<file path="config.mk">
export PLATFORM = ihp-sg13g2
export DESIGN_NAME = mnist_cmd_sequencer_flat
export DESIGN_NICKNAME = d
export VERILOG_FILES = /design/src/rtl/mnist_ctrl_pkg.sv /design/src/rtl/mnist_cmd_sequencer_if.sv /design/src/rtl/mnist_timeout_ctr.sv /design/src/rtl/mnist_cmd_sequencer.sv /design/src/flat_wrapper.sv
export SDC_FILE = /design/constraint.sdc
export NUM_CORES = 1
export LEC_CHECK = 0
export BUFFER_PORTS_ARGS = -buffer_cell sg13g2_buf_1
export CORE_MARGIN = 20
export CORE_UTILIZATION = 41
export CTS_CLUSTER_SIZE = 6
export DETAILED_ROUTE_END_ITERATION = 6
export PLACE_DENSITY_LB_ADDON = 0.12
export SYNTH_ARGS = -nofsm -noshare
export SYNTH_HDL_FRONTEND = slang
export SYNTH_HIERARCHICAL = 1
export SYNTH_SLANG_ARGS = --single-unit
</file>
<file path="constraint.sdc">
create_clock -name clk_100MHz -period 3.39 [get_ports clk_100MHz]
set_input_delay 0.1695 -clock clk_100MHz [delete_from_list [all_inputs] [get_ports clk_100MHz]]
set_output_delay 0.1695 -clock clk_100MHz [all_outputs]
set_load 0.005 [all_outputs]
</file>
<file path="src/rtl/mnist_ctrl_pkg.sv">
// mnist_ctrl_pkg: shared constants and types for the MNIST command sequencer.
//   - host command bytes and response bytes
//   - default image size in pixel bytes
//   - sequencer state type
//   - helper mapping a predicted class to its response byte
package mnist_ctrl_pkg;

  localparam logic [7:0] CMD_LOAD       = 8'h4C;
  localparam logic [7:0] CMD_RUN        = 8'h52;
  localparam logic [7:0] CMD_PING       = 8'h50;
  localparam logic [7:0] RSP_ACK        = 8'h06;
  localparam logic [7:0] RSP_NAK        = 8'h15;
  localparam logic [7:0] RSP_CLASS_BASE = 8'h30;

  localparam int unsigned IMG_BYTES_DEFAULT = 784;

  typedef enum logic [2:0] {
    S_IDLE,
    S_LOAD,
    S_START,
    S_WAIT_DONE,
    S_SEND
  } seq_state_t;

  // Classes 0..9 map to ASCII digits; anything larger is an invalid result.
  function automatic logic [7:0] class_rsp(input logic [3:0] cls);
    return (cls <= 4'd9) ? (RSP_CLASS_BASE + {4'h0, cls}) : RSP_NAK;
  endfunction

endpackage

</file>
<file path="src/rtl/mnist_cmd_sequencer_if.sv">
// mnist_cmd_sequencer_if: byte streams and accelerator hooks around the sequencer.
//   rx_data/rx_valid     : received host byte, one-cycle strobe, no backpressure
//   tx_data/tx_valid/tx_ready : response byte handshake toward the UART transmitter
//   bram_addr/bram_wdata/bram_we : image BRAM write port
//   acc_start/acc_done/acc_result : accelerator start pulse and completion
// master = the sequencer, slave = the surrounding system.
interface mnist_cmd_sequencer_if #(
  parameter int unsigned ADDR_W = 10
);
  logic [7:0]        rx_data;
  logic              rx_valid;
  logic [7:0]        tx_data;
  logic              tx_valid;
  logic              tx_ready;
  logic [ADDR_W-1:0] bram_addr;
  logic [7:0]        bram_wdata;
  logic              bram_we;
  logic              acc_start;
  logic              acc_done;
  logic [3:0]        acc_result;

  modport master (
    input  rx_data, rx_valid, tx_ready, acc_done, acc_result,
    output tx_data, tx_valid, bram_addr, bram_wdata, bram_we, acc_start
  );

  modport slave (
    output rx_data, rx_valid, tx_ready, acc_done, acc_result,
    input  tx_data, tx_valid, bram_addr, bram_wdata, bram_we, acc_start
  );
endinterface

</file>
<file path="src/rtl/mnist_timeout_ctr.sv">
// mnist_timeout_ctr: idle-cycle counter with synchronous clear.
//   clk, rst_n : clock, synchronous active-low reset
//   clr        : force count to zero (has priority over en)
//   en         : count while high; saturates at TIMEOUT_CYCLES-1
//   expired    : en is high and the count has reached TIMEOUT_CYCLES-1
module mnist_timeout_ctr #(
  parameter int unsigned TIMEOUT_CYCLES = 10_000_000
) (
  input  logic clk,
  input  logic rst_n,
  input  logic clr,
  input  logic en,
  output logic expired
);
  localparam int unsigned CNT_W = (TIMEOUT_CYCLES > 2) ? $clog2(TIMEOUT_CYCLES) : 1;
  localparam logic [CNT_W-1:0] LAST = CNT_W'(TIMEOUT_CYCLES - 1);

  logic [CNT_W-1:0] cnt;

  always_ff @(posedge clk) begin
    if (!rst_n || clr) begin
      cnt <= '0;
    end else if (en && (cnt != LAST)) begin
      cnt <= cnt + 1'b1;
    end
  end

  assign expired = en && (cnt == LAST);
endmodule

</file>
<file path="src/rtl/mnist_cmd_sequencer.sv">
// mnist_cmd_sequencer: host command controller for the MNIST accelerator.
//   clk_100MHz  : system clock
//   reset_rtl_0 : synchronous active-low reset, aborts any operation silently
//   bus         : rx bytes in, tx response out, image BRAM writes, acc start/done
//   img_loaded  : a complete image is resident in the BRAM
//   busy        : sequencer is not idle
//   rx_overrun  : sticky, a byte arrived while no byte could be accepted
// Commands: LOAD streams IMG_BYTES pixels to the BRAM then ACKs, RUN starts
// inference and returns the class digit, PING ACKs, anything else NAKs.
module mnist_cmd_sequencer
  import mnist_ctrl_pkg::*;
#(
  parameter int unsigned IMG_BYTES      = IMG_BYTES_DEFAULT,
  parameter int unsigned ADDR_W         = 10,
  parameter int unsigned TIMEOUT_CYCLES = 10_000_000
) (
  input  logic                   clk_100MHz,
  input  logic                   reset_rtl_0,
  mnist_cmd_sequencer_if.master  bus,
  output logic                   img_loaded,
  output logic                   busy,
  output logic                   rx_overrun
);
  localparam logic [ADDR_W-1:0] LAST_ADDR = ADDR_W'(IMG_BYTES - 1);

  seq_state_t        state, state_nxt;
  logic [ADDR_W-1:0] byte_cnt;
  logic              pend_we;
  logic [7:0]        pend_data;
  logic              wr_now, last_wr;
  logic              rsp_load;
  logic [7:0]        rsp_byte;
  logic              to_en, to_clr, to_expired;

  // Pixels pass through one capture stage before the BRAM write stage.
  assign wr_now  = pend_we && (state == S_LOAD);
  assign last_wr = wr_now && (byte_cnt == LAST_ADDR);

  // Outside LOAD/WAIT_DONE the counter is held clear, so it starts from zero
  // on entry to either state.
  assign to_en  = (state == S_LOAD) || (state == S_WAIT_DONE);
  assign to_clr = !to_en || ((state == S_LOAD) && bus.rx_valid);

  mnist_timeout_ctr #(
    .TIMEOUT_CYCLES(TIMEOUT_CYCLES)
  ) u_timeout (
    .clk     (clk_100MHz),
    .rst_n   (reset_rtl_0),
    .clr     (to_clr),
    .en      (to_en),
    .expired (to_expired)
  );

  always_comb begin
    state_nxt = state;
    rsp_load  = 1'b0;
    rsp_byte  = RSP_NAK;
    case (state)
      S_IDLE: begin
        if (bus.rx_valid) begin
          case (bus.rx_data)
            CMD_LOAD: state_nxt = S_LOAD;
            CMD_RUN: begin
              if (img_loaded) begin
                state_nxt = S_START;
              end else begin
                rsp_load  = 1'b1;
                state_nxt = S_SEND;
              end
            end
            CMD_PING: begin
              rsp_load  = 1'b1;
              rsp_byte  = RSP_ACK;
              state_nxt = S_SEND;
            end
            default: begin
              rsp_load  = 1'b1;
              state_nxt = S_SEND;
            end
          endcase
        end
      end
      S_LOAD: begin
        if (last_wr) begin
          rsp_load  = 1'b1;
          rsp_byte  = RSP_ACK;
          state_nxt = S_SEND;
        end else if (to_expired && !bus.rx_valid && !pend_we) begin
          rsp_load  = 1'b1;
          state_nxt = S_SEND;
        end
      end
      S_START: state_nxt = S_WAIT_DONE;
      S_WAIT_DONE: begin
        if (bus.acc_done) begin
          rsp_load  = 1'b1;
          rsp_byte  = class_rsp(bus.acc_result);
          state_nxt = S_SEND;
        end else if (to_expired) begin
          rsp_load  = 1'b1;
          state_nxt = S_SEND;
        end
      end
      S_SEND: begin
        if (bus.tx_valid && bus.tx_ready) state_nxt = S_IDLE;
      end
      default: state_nxt = S_IDLE;
    endcase
  end

  always_ff @(posedge clk_100MHz) begin
    if (!reset_rtl_0) begin
      state          <= S_IDLE;
      byte_cnt       <= '0;
      pend_we        <= 1'b0;
      pend_data      <= '0;
      bus.tx_data    <= '0;
      bus.tx_valid   <= 1'b0;
      bus.bram_addr  <= '0;
      bus.bram_wdata <= '0;
      bus.bram_we    <= 1'b0;
      bus.acc_start  <= 1'b0;
      img_loaded     <= 1'b0;
      busy           <= 1'b0;
      rx_overrun     <= 1'b0;
    end else begin
      state         <= state_nxt;
      busy          <= (state_nxt != S_IDLE);
      bus.acc_start <= (state_nxt == S_START);
      bus.tx_valid  <= (state == S_SEND) && !(bus.tx_valid && bus.tx_ready);
      if (rsp_load) bus.tx_data <= rsp_byte;

      pend_we <= (state == S_LOAD) && bus.rx_valid;
      if (bus.rx_valid) pend_data <= bus.rx_data;

      bus.bram_we <= wr_now;
      if (wr_now) begin
        bus.bram_addr  <= byte_cnt;
        bus.bram_wdata <= pend_data;
        byte_cnt       <= byte_cnt + 1'b1;
      end

      if ((state == S_IDLE) && (state_nxt == S_LOAD)) begin
        img_loaded <= 1'b0;
        byte_cnt   <= '0;
      end
      if (last_wr) img_loaded <= 1'b1;

      if (bus.rx_valid &&
          ((state == S_START) || (state == S_WAIT_DONE) || (state == S_SEND)))
        rx_overrun <= 1'b1;
    end
  end
endmodule

</file>
<file path="src/flat_wrapper.sv">
// flat-port wrapper written by rule: the top's interface ports become plain ports
module mnist_cmd_sequencer_flat import mnist_ctrl_pkg::*;
#(
  parameter int unsigned IMG_BYTES      = IMG_BYTES_DEFAULT,
  parameter int unsigned ADDR_W         = 10,
  parameter int unsigned TIMEOUT_CYCLES = 10_000_000
)
  (clk_100MHz, reset_rtl_0, img_loaded, busy, rx_overrun, bus_rx_data, bus_rx_valid, bus_tx_ready, bus_acc_done, bus_acc_result, bus_tx_data, bus_tx_valid, bus_bram_addr, bus_bram_wdata, bus_bram_we, bus_acc_start);
  mnist_cmd_sequencer_if #(.ADDR_W(ADDR_W)) bus_i ();
  input  logic clk_100MHz;
  input  logic reset_rtl_0;
  output logic img_loaded;
  output logic busy;
  output logic rx_overrun;
  input wire logic [$bits(bus_i.rx_data)-1:0] bus_rx_data;
  input wire logic [$bits(bus_i.rx_valid)-1:0] bus_rx_valid;
  input wire logic [$bits(bus_i.tx_ready)-1:0] bus_tx_ready;
  input wire logic [$bits(bus_i.acc_done)-1:0] bus_acc_done;
  input wire logic [$bits(bus_i.acc_result)-1:0] bus_acc_result;
  output wire logic [$bits(bus_i.tx_data)-1:0] bus_tx_data;
  output wire logic [$bits(bus_i.tx_valid)-1:0] bus_tx_valid;
  output wire logic [$bits(bus_i.bram_addr)-1:0] bus_bram_addr;
  output wire logic [$bits(bus_i.bram_wdata)-1:0] bus_bram_wdata;
  output wire logic [$bits(bus_i.bram_we)-1:0] bus_bram_we;
  output wire logic [$bits(bus_i.acc_start)-1:0] bus_acc_start;
  assign bus_i.rx_data = bus_rx_data;
  assign bus_i.rx_valid = bus_rx_valid;
  assign bus_i.tx_ready = bus_tx_ready;
  assign bus_i.acc_done = bus_acc_done;
  assign bus_i.acc_result = bus_acc_result;
  assign bus_tx_data = bus_i.tx_data;
  assign bus_tx_valid = bus_i.tx_valid;
  assign bus_bram_addr = bus_i.bram_addr;
  assign bus_bram_wdata = bus_i.bram_wdata;
  assign bus_bram_we = bus_i.bram_we;
  assign bus_acc_start = bus_i.acc_start;
  mnist_cmd_sequencer #(.IMG_BYTES(IMG_BYTES), .ADDR_W(ADDR_W), .TIMEOUT_CYCLES(TIMEOUT_CYCLES)) u_core (.clk_100MHz(clk_100MHz), .reset_rtl_0(reset_rtl_0), .bus(bus_i), .img_loaded(img_loaded), .busy(busy), .rx_overrun(rx_overrun));
endmodule
</file>
==> insert_results.sql, run 1 <==
INSERT INTO impl_metrics (metric_group, metric, value, unit) VALUES
('global_route', 'grt_use_total', '5.82', '%'),
('timing', 'fin_setup_tns', '0', 'ns'),
('timing', 'clock.fmax', '516', 'MHz'),
('run_status', 'outcome', 'finished, violations left', ''),
('global_route', 'number_of_global_route_vias_before_repair', '3185', ''),
('timing', 'worst_pin_slew', '0.353', 'ns'),
('setup_path', 'critPathSlowestCell', 'sg13g2_nand4_1', ''),
('floorplan', 'well_tap_count', '0', ''),
('detailed_routing', 'routed-via-count', '3075', ''),
('min_path', 'hold_path.class', 'in2reg', ''),
('floorplan', 'dieHeight', '169', 'um'),
('floorplan', 'core', '16100', 'um^2'),
('power_and_ir_drop', 'internal-power', '1.60', 'mW'),
('setup_path', 'critical_path.top_delay_family', 'simple AND/OR/NAND/NOR gates', ''),
('setup_path', 'worst_ep_arrival_time', '2.12', 'ns'),
('timing', 'timing.clock.skew', '0.00373', 'ns'),
('placement', 'io_buffer_count', '46', ''),
('cts', 'cts_tree', 'done', ''),
('detailed_routing', '1st_pass_router_iterations', '6', ''),
('final_layout', 'layout.cell_area.non_filler', '8160', 'um^2'),
('run_status', 'failed_checks', 'fanout limit', ''),
('yosys', 'synth_seq_area_share', '54.2', '%'),
('yosys', 'ys_warn_count', '5', ''),
('final_layout', 'multiInputGateArea', '2800', 'um^2'),
('yosys', 'ys_seq_elements', '76', ''),
('yosys', 'yosys_most_used_dff', 'sg13g2_dfrbpq_1', ''),
('cts', 'cts_buffers', '17', ''),
('detailed_routing', 'avgRoutedWirePerCell', '21.1', 'um'),
('placement', 'gpl.final_weighted_congestion', '0.516', ''),
('global_route', 'global_route_wire_length_before_repair', '19300', 'um'),
('timing', 'max_fanout_violation_count', '1', ''),
('detailed_routing', 'via_to_cell_ratio', '5.51', ''),
('run', 'maxCapViolCount', '0', ''),
('yosys', 'synth_top_area_share', '54.2', '%'),
('global_route', 'global_route.overflow_total', '0', ''),
('setup_path', 'worstPathCellList', 'nand4_1, nor3_1, and4_1, and2_1, nor2b_1, a21o_1, a21o_2, a21oi_2, a221oi_1', ''),
('placement', 'post-dp-hpwl', '9150', 'um'),
('global_route', 'grt_start_max_net_pins', '17', ''),
('final_layout', 'syn2layout_area_growth', '18.8', '%'),
('detailed_routing', 'detail_route.wirelength', '11700', 'um'),
('timing', 'slew_violations', '0', ''),
('detailed_routing', 'drc', '0', ''),
('timing', 'setup_viol_count_final', '0', ''),
('setup_path', 'worst_endpoint_required_time', '3.57', 'ns'),
('setup_path', 'cp_slowest_stage_delay', '0.34', 'ns'),
('yosys', 'synth.area.top_cells', 'sg13g2_dfrbpq_1 54%, sg13g2_nand2_1 5.7%, sg13g2_a21oi_1 5.3%, sg13g2_nand3_1 4.5%, sg13g2_nor2_1 3.6%', ''),
('timing', 'min_period', '1.94', 'ns'),
('final_layout', 'finish.utilization', '50.6', '%'),
('timing', 'whs', '0.0438', 'ns'),
('final_layout', 'nFillCells', '965', ''),
('power_and_ir_drop', 'peakVddDrop', '0.00293', 'V'),
('placement', 'dpl_cell_area', '7730', 'um^2'),
('yosys', 'synth_cell_type_count', '37', ''),
('timing', 'count_of_final_hold_check_violations', '0', ''),
('global_route', 'antenna_found_initial', '0', ''),
('final_layout', 'layout-drive-gt1-share', '4.66', '%'),
('power_and_ir_drop', 'cellPowerDensity', '231', 'nW/um^2'),
('floorplan', 'fp-row-count', '33', ''),
('floorplan', 'die_w', '169', 'um'),
('power_and_ir_drop', 'power.sequential.fraction', '65.4', '%'),
('setup_path', 'end_kind', 'flip-flop', ''),
('power_and_ir_drop', 'power.share.combinational', '2.8', '%'),
('timing', 'max-slew-margin-rel', '85.9', '%'),
('detailed_routing', 'antenna_violating_nets_post_route', '0', ''),
('power_and_ir_drop', 'netSwitchingFraction', '14.9', '%'),
('power_and_ir_drop', 'static_leak', '519', 'nW'),
('timing', 'layout_worst_path_cycle_share', '57.2', '%'),
('setup_path', 'critPathKind', 'reg2reg', ''),
('detailed_routing', 'detailed_router_s_first_iteration_violation_count', '122', ''),
('timing', 'rsz0062_at_grt', 'no', ''),
('final_layout', 'final_net_count', '573', '');
## power groups by stage
| stage | combinational (mW) | clock [mW] | sequential [mW] |
|---|---|---|---|
| final | 0.0522 | 0.600 | 1.23 |
| after global routing | 0.0604 | 0.653 | 1.23 |
| after CTS | 0.0513 | 0.617 | 1.23 |
| after detailed placement | 0.0504 | 0 | 1.25 |
| after global placement | 0.0504 | 0 | 1.25 |
| after floorplan | 0.0325 | 0 | 1.24 |
## through the flow
step | std cells | setup slack, ns | total power [mW]
3_5_place_dp | 536 | 1.50 | 1.30
5_1_grt | 558 | 1.34 | 1.95
3_3_place_gp | 536 | 1.59 | 1.30
4_1_cts | 558 | 1.48 | 1.90
2_1_floorplan | 485 | 1.70 | 1.28
6_report | 558 | 1.45 | 1.89
## path summary, 6_finish.rpt
path,startpoint,end,slack [ns],cells after the start
worst min-delay path,bus_rx_data[1],u_core/pend_data[1],0.04,3
worst max-delay path,u_core/u_timeout/cnt[1],u_core/bus.tx_data[2],1.45,9
worst min register to register,u_core/rx_overrun,u_core/rx_overrun,0.29,2
worst max register to register,u_core/u_timeout/cnt[1],u_core/bus.tx_data[2],1.45,9
## per-layer routing
metal,wire length (um),up-vias,track usage (%)
Metal1,-,1681,-
Metal3,5410,24,9.47
Metal4,71,0,0
Metal2,6260,1370,14.4
Metal5,0,-,0
## sequential cells by signal, summed over array words and instances (netlist names), 3 cells and up
signal	count
u_core/bus.bram_wdata	8
u_core/state	3
u_core/bus.bram_addr	10
u_core/bus.tx_data	6
u_core/pend_data	8
u_core/byte_cnt	10
u_core/u_timeout/cnt	24
## repair_timing
item | 4_1_cts | 5_1_grt
gates resized for setup | 0 | 0
endpoints found under the hold margin | 1 | 0
hold buffers | 1 | 0
## cell type report
class                   instances  share of cell area [%]
clock inverters                 4                   0.267
inverters                      21                    1.47
clock buffers                  17                    4.80
multi-input cells             290                    34.4
tie cells                      78                    6.94
repair buffers                 72                    6.52
flip-flops and latches         76                    45.6
## worst reg2reg max path, stage by stage, from the launching register on
cell	delay, ns
sg13g2_dfrbpq_1	0.23
sg13g2_nand4_1	0.34
sg13g2_nor3_1	0.17
sg13g2_and4_1	0.28
sg13g2_and2_1	0.16
sg13g2_nor2b_1	0.13
sg13g2_a21o_1	0.12
sg13g2_a21o_2	0.09
sg13g2_a21oi_2	0.09
sg13g2_a221oi_1	0.18
## cells in the mapped netlist, drive strengths merged (8+ instances only)
master	n
dfrbpq	76
nand2	54
a21oi	41
nand3	34
nor2	34
inv	21
buf	20
o21ai	16
nor3	14
xnor2	14
nand4	12
nand2b	10
xor2	10
nor4	8
or3	8
## cells by family after synthesis
family,after synthesis,synth area share [%]
buf+inv,41,4.60
simple gates,197,25.8
flops,76,54.2
other cells,3,0.317
compound gates,69,9.97
xor+xnor,24,5.08
## cells in the final DEF, fill, tap and decap left out, types with 2 or more instances in the layout
| master | Yosys | routed |
|---|---|---|
| sg13g2_a21o_1 | 5 | 5 |
| sg13g2_a21oi_1 | 40 | 40 |
| sg13g2_inv_1 | 20 | 24 |
| sg13g2_o21ai_1 | 16 | 16 |
| sg13g2_tielo | 1 | 2 |
| sg13g2_and4_1 | 5 | 5 |
| sg13g2_buf_1 | 14 | 71 |
| sg13g2_nand2_1 | 54 | 54 |
| sg13g2_nor2b_1 | 6 | 6 |
| sg13g2_nor3_1 | 14 | 14 |
| sg13g2_xnor2_1 | 14 | 14 |
| sg13g2_a221oi_1 | 5 | 5 |
| sg13g2_dfrbpq_1 | 76 | 76 |
| sg13g2_or3_1 | 7 | 7 |
| sg13g2_tiehi | 2 | 76 |
| sg13g2_nor4_2 | 2 | 2 |
| sg13g2_buf_8 | 2 | 16 |
| sg13g2_nor4_1 | 6 | 6 |
| sg13g2_xor2_1 | 10 | 10 |
| sg13g2_and3_1 | 2 | 2 |
| sg13g2_nand4_1 | 12 | 12 |
| sg13g2_and2_1 | 6 | 6 |
| sg13g2_nor2_1 | 34 | 34 |
| sg13g2_nand2b_1 | 9 | 9 |
| sg13g2_nand3_1 | 34 | 34 |
No activity file was read; power rests on OpenSTA's default activity.
==> run 2: changes to the inputs <==
==> constraint.sdc (replaced) <==
create_clock -name clk_100MHz -period 2.02 [get_ports clk_100MHz]
set_input_delay 0.101 -clock clk_100MHz [delete_from_list [all_inputs] [get_ports clk_100MHz]]
set_output_delay 0.101 -clock clk_100MHz [all_outputs]
set_load 0.005 [all_outputs]
==> insert_results.sql, run 2 (same netlist as run 1, synthesis figures left out) <==
INSERT INTO impl_metrics (metric_group, metric, value, unit) VALUES
('global_route', 'grt_start_max_net_pins', '17', ''),
('final_layout', 'largest_register_ffs', '24', ''),
('floorplan', 'die_w', '169', 'um'),
('timing', 'final_critical_path_setup_slack', '0.202', 'ns'),
('run_status', 'failed_checks', 'fanout limit', ''),
('cts', 'clock-sinks', '76', ''),
('power_and_ir_drop', 'cellPowerDensity', '379', 'nW/um^2'),
('min_path', 'hold_end', 'u_core/bus.tx_data[0]', ''),
('floorplan', 'boundaryPins', '49', ''),
('timing', 'slew_violations', '0', ''),
('global_route', 'antenna_found_initial', '0', ''),
('placement', 'post-place-ws', '0.229', 'ns'),
('cts', 'post_cts.repair.setup_buffers', '0', ''),
('final_layout', 'nFillCells', '939', ''),
('detailed_routing', '1st_pass_router_iterations', '5', ''),
('final_layout', 'finish.utilization', '51.8', '%'),
('cts', 'cts.reportedPaths.clkPinSlew', '0.03', 'ns'),
('min_path', 'min_from', 'bus_acc_result[0]', ''),
('setup_path', 'worst_endpoint_required_time', '2.21', 'ns'),
('floorplan', 'well_tap_count', '0', ''),
('placement', 'dpl_cells', '536', ''),
('detailed_routing', 'drc', '0', ''),
('detailed_routing', 'antenna_violating_nets_post_route', '0', ''),
('timing', 'layout_worst_path_cycle_share', '90.0', '%'),
('timing', 'worst_pin_slew', '0.353', 'ns'),
('cts', 'cts_tree', 'done', ''),
('cts', 'ctsResizeCount', '0', ''),
('cts', 'cts_buffers', '17', ''),
('detailed_routing', 'avgRoutedWirePerCell', '20.2', 'um'),
('timing', 'fin_setup_tns', '0', 'ns'),
('timing', 'max-slew-margin-rel', '85.9', '%'),
('setup_path', 'startpoint_type', 'flip-flop', ''),
('setup_path', 'worst_ep_arrival_time', '2.00', 'ns'),
('final_layout', 'layout.cell_area.non_filler', '8340', 'um^2'),
('setup_path', 'r2r.worst_path.cells', '9', ''),
('final_layout', 'register_bank_with_the_most_flops', 'u_core/u_timeout/cnt', ''),
('setup_path', 'critical_path.top_delay_family', 'simple AND/OR/NAND/NOR gates', ''),
('detailed_routing', 'routed-via-count', '3064', ''),
('cts', 'htree_num_levels', '4', ''),
('detailed_routing', 'detail_route.wirelength', '11500', 'um'),
('global_route', 'grt_use_total', '5.75', '%'),
('placement', 'post-dp-hpwl', '9010', 'um'),
('setup_path', 'worst_r2r_endpoint', 'u_core/bus.tx_data[0]', ''),
('floorplan', 'core', '16100', 'um^2'),
('floorplan', 'dieHeight', '169', 'um'),
('final_layout', 'layout-drive-gt1-share', '4.75', '%'),
('timing', 'whs', '0.0408', 'ns'),
('timing', 'timing.clock.skew', '0.00368', 'ns'),
('setup_path', 'cp_slowest_stage_delay', '0.29', 'ns'),
('run', 'maxCapViolCount', '0', ''),
('final_layout', 'final_net_count', '584', ''),
('setup_path', 'critical_path_peak_fanout', '7', ''),
('cts', 'clock_tree.root_cell', 'sg13g2_buf_4', ''),
('global_route', 'global_route_wire_length_before_repair', '19000', 'um'),
('timing', 'max_fanout_violation_count', '1', ''),
('timing', 'count_of_final_hold_check_violations', '0', ''),
('min_path', 'holdPathStages', '3', ''),
('placement', 'dpl_cell_area', '7730', 'um^2'),
('timing', 'rsz0062_at_grt', 'no', ''),
('final_layout', 'largestRegisters', 'u_core/u_timeout/cnt (24), u_core/bus.bram_addr (10), u_core/byte_cnt (10)', ''),
('placement', 'gpl.final_weighted_congestion', '0.518', ''),
('floorplan', 'fp-row-count', '33', ''),
('setup_path', 'r2r-start', 'u_core/u_timeout/cnt[9]', ''),
('final_layout', 'syn2layout_area_growth', '21.5', '%'),
('cts', 'clock_path_buffers', '2', ''),
('setup_path', 'worstPathCellList', 'nand4_1, nor4_1, and4_1, and2_1, nor2b_1, a21o_1, a21o_2, a21oi_2, a221oi_1', ''),
('final_layout', 'antenna_cells', '0', ''),
('power_and_ir_drop', 'peakVddDrop', '0.00489', 'V'),
('global_route', 'number_of_global_route_vias_before_repair', '3257', ''),
('power_and_ir_drop', 'totalPowerFinal', '3.16', 'mW'),
('cts', 'ctsHoldBuffers', '12', ''),
('cts', 'clock_latency_reported_for_the_late_side_of_the_worst_skew_pair', '0.33', 'ns'),
('setup_path', 'cp_num_cells', '9', ''),
('setup_path', 'end_kind', 'flip-flop', ''),
('placement', 'io_buffer_count', '46', ''),
('timing', 'setup_viol_count_final', '0', ''),
('floorplan', 'starting_density_of_the_core', '42.6', '%'),
('detailed_routing', 'via_to_cell_ratio', '5.38', ''),
('power_and_ir_drop', 'static_leak', '515', 'nW'),
('timing', 'min_period', '1.82', 'ns'),
('setup_path', 'critPathKind', 'reg2reg', ''),
('setup_path', 'worst-r2r-setup-slack', '0.20', 'ns'),
('detailed_routing', 'detailed_router_s_first_iteration_violation_count', '139', ''),
('final_layout', 'final_cell_count_no_fill', '569', ''),
('floorplan', 'design.die.area', '28700', 'um^2'),
('setup_path', 'worstPathBufferInverterCount', '0', ''),
('min_path', 'hold_path.class', 'in2reg', ''),
('global_route', 'global_route.overflow_total', '0', ''),
('setup_path', 'critPathSlowestCell', 'sg13g2_and4_1', ''),
('timing', 'clock.fmax', '550', 'MHz'),
('run_status', 'outcome', 'finished, violations left', ''),
('final_layout', 'most-common-layout-cells', '76 x sg13g2_dfrbpq_1, 76 x sg13g2_tiehi, 70 x sg13g2_buf_1', '');
run 2: layout make-up:
cell class	count	area, um^2	share of cell area (%)
clock inverter	4	21.8	0.261
tie	78	566	6.79
sequential	76	3720	44.6
multi-input combinational	290	2800	33.6
timing repair buffer	83	713	8.55
inverter	21	120	1.44
clock buffer	17	392	4.70
run 2: worst register-to-register path: stages (launching register included):
cell and delay (ns):
sg13g2_dfrbpq_1 0.24, sg13g2_nand4_1 0.15, sg13g2_nor4_1 0.25, sg13g2_and4_1 0.29
sg13g2_and2_1 0.16, sg13g2_nor2b_1 0.13, sg13g2_a21o_1 0.12, sg13g2_a21o_2 0.08
sg13g2_a21oi_2 0.09, sg13g2_a221oi_1 0.16
run 2: worst max path at each step:
stage                                  from                     to  slack, ns
floorplan           u_core/u_timeout/cnt[1]  u_core/bus.tx_data[0]       0.33
global placement    u_core/u_timeout/cnt[9]  u_core/bus.tx_data[0]       0.32
detailed placement  u_core/u_timeout/cnt[9]  u_core/bus.tx_data[0]       0.23
CTS                 u_core/u_timeout/cnt[9]  u_core/bus.tx_data[0]       0.20
global route        u_core/u_timeout/cnt[9]  u_core/bus.tx_data[0]       0.08
finish              u_core/u_timeout/cnt[9]  u_core/bus.tx_data[0]       0.20
run 2: metal layers:
metal	global-route usage [%]	routed length [um]
Metal2	13.6	5950
Metal3	9.86	5460
Metal4	0	75
Metal5	0	0
run 2: report_power, final:
| part | internal (mW) | switching, mW | total (mW) |
|---|---|---|---|
| Sequential | 2.06 | 0.00825 | 2.07 |
| Combinational | 0.0409 | 0.0594 | 0.100 |
| Clock | 0.602 | 0.389 | 0.991 |
| Total | 2.70 | 0.457 | 3.16 |
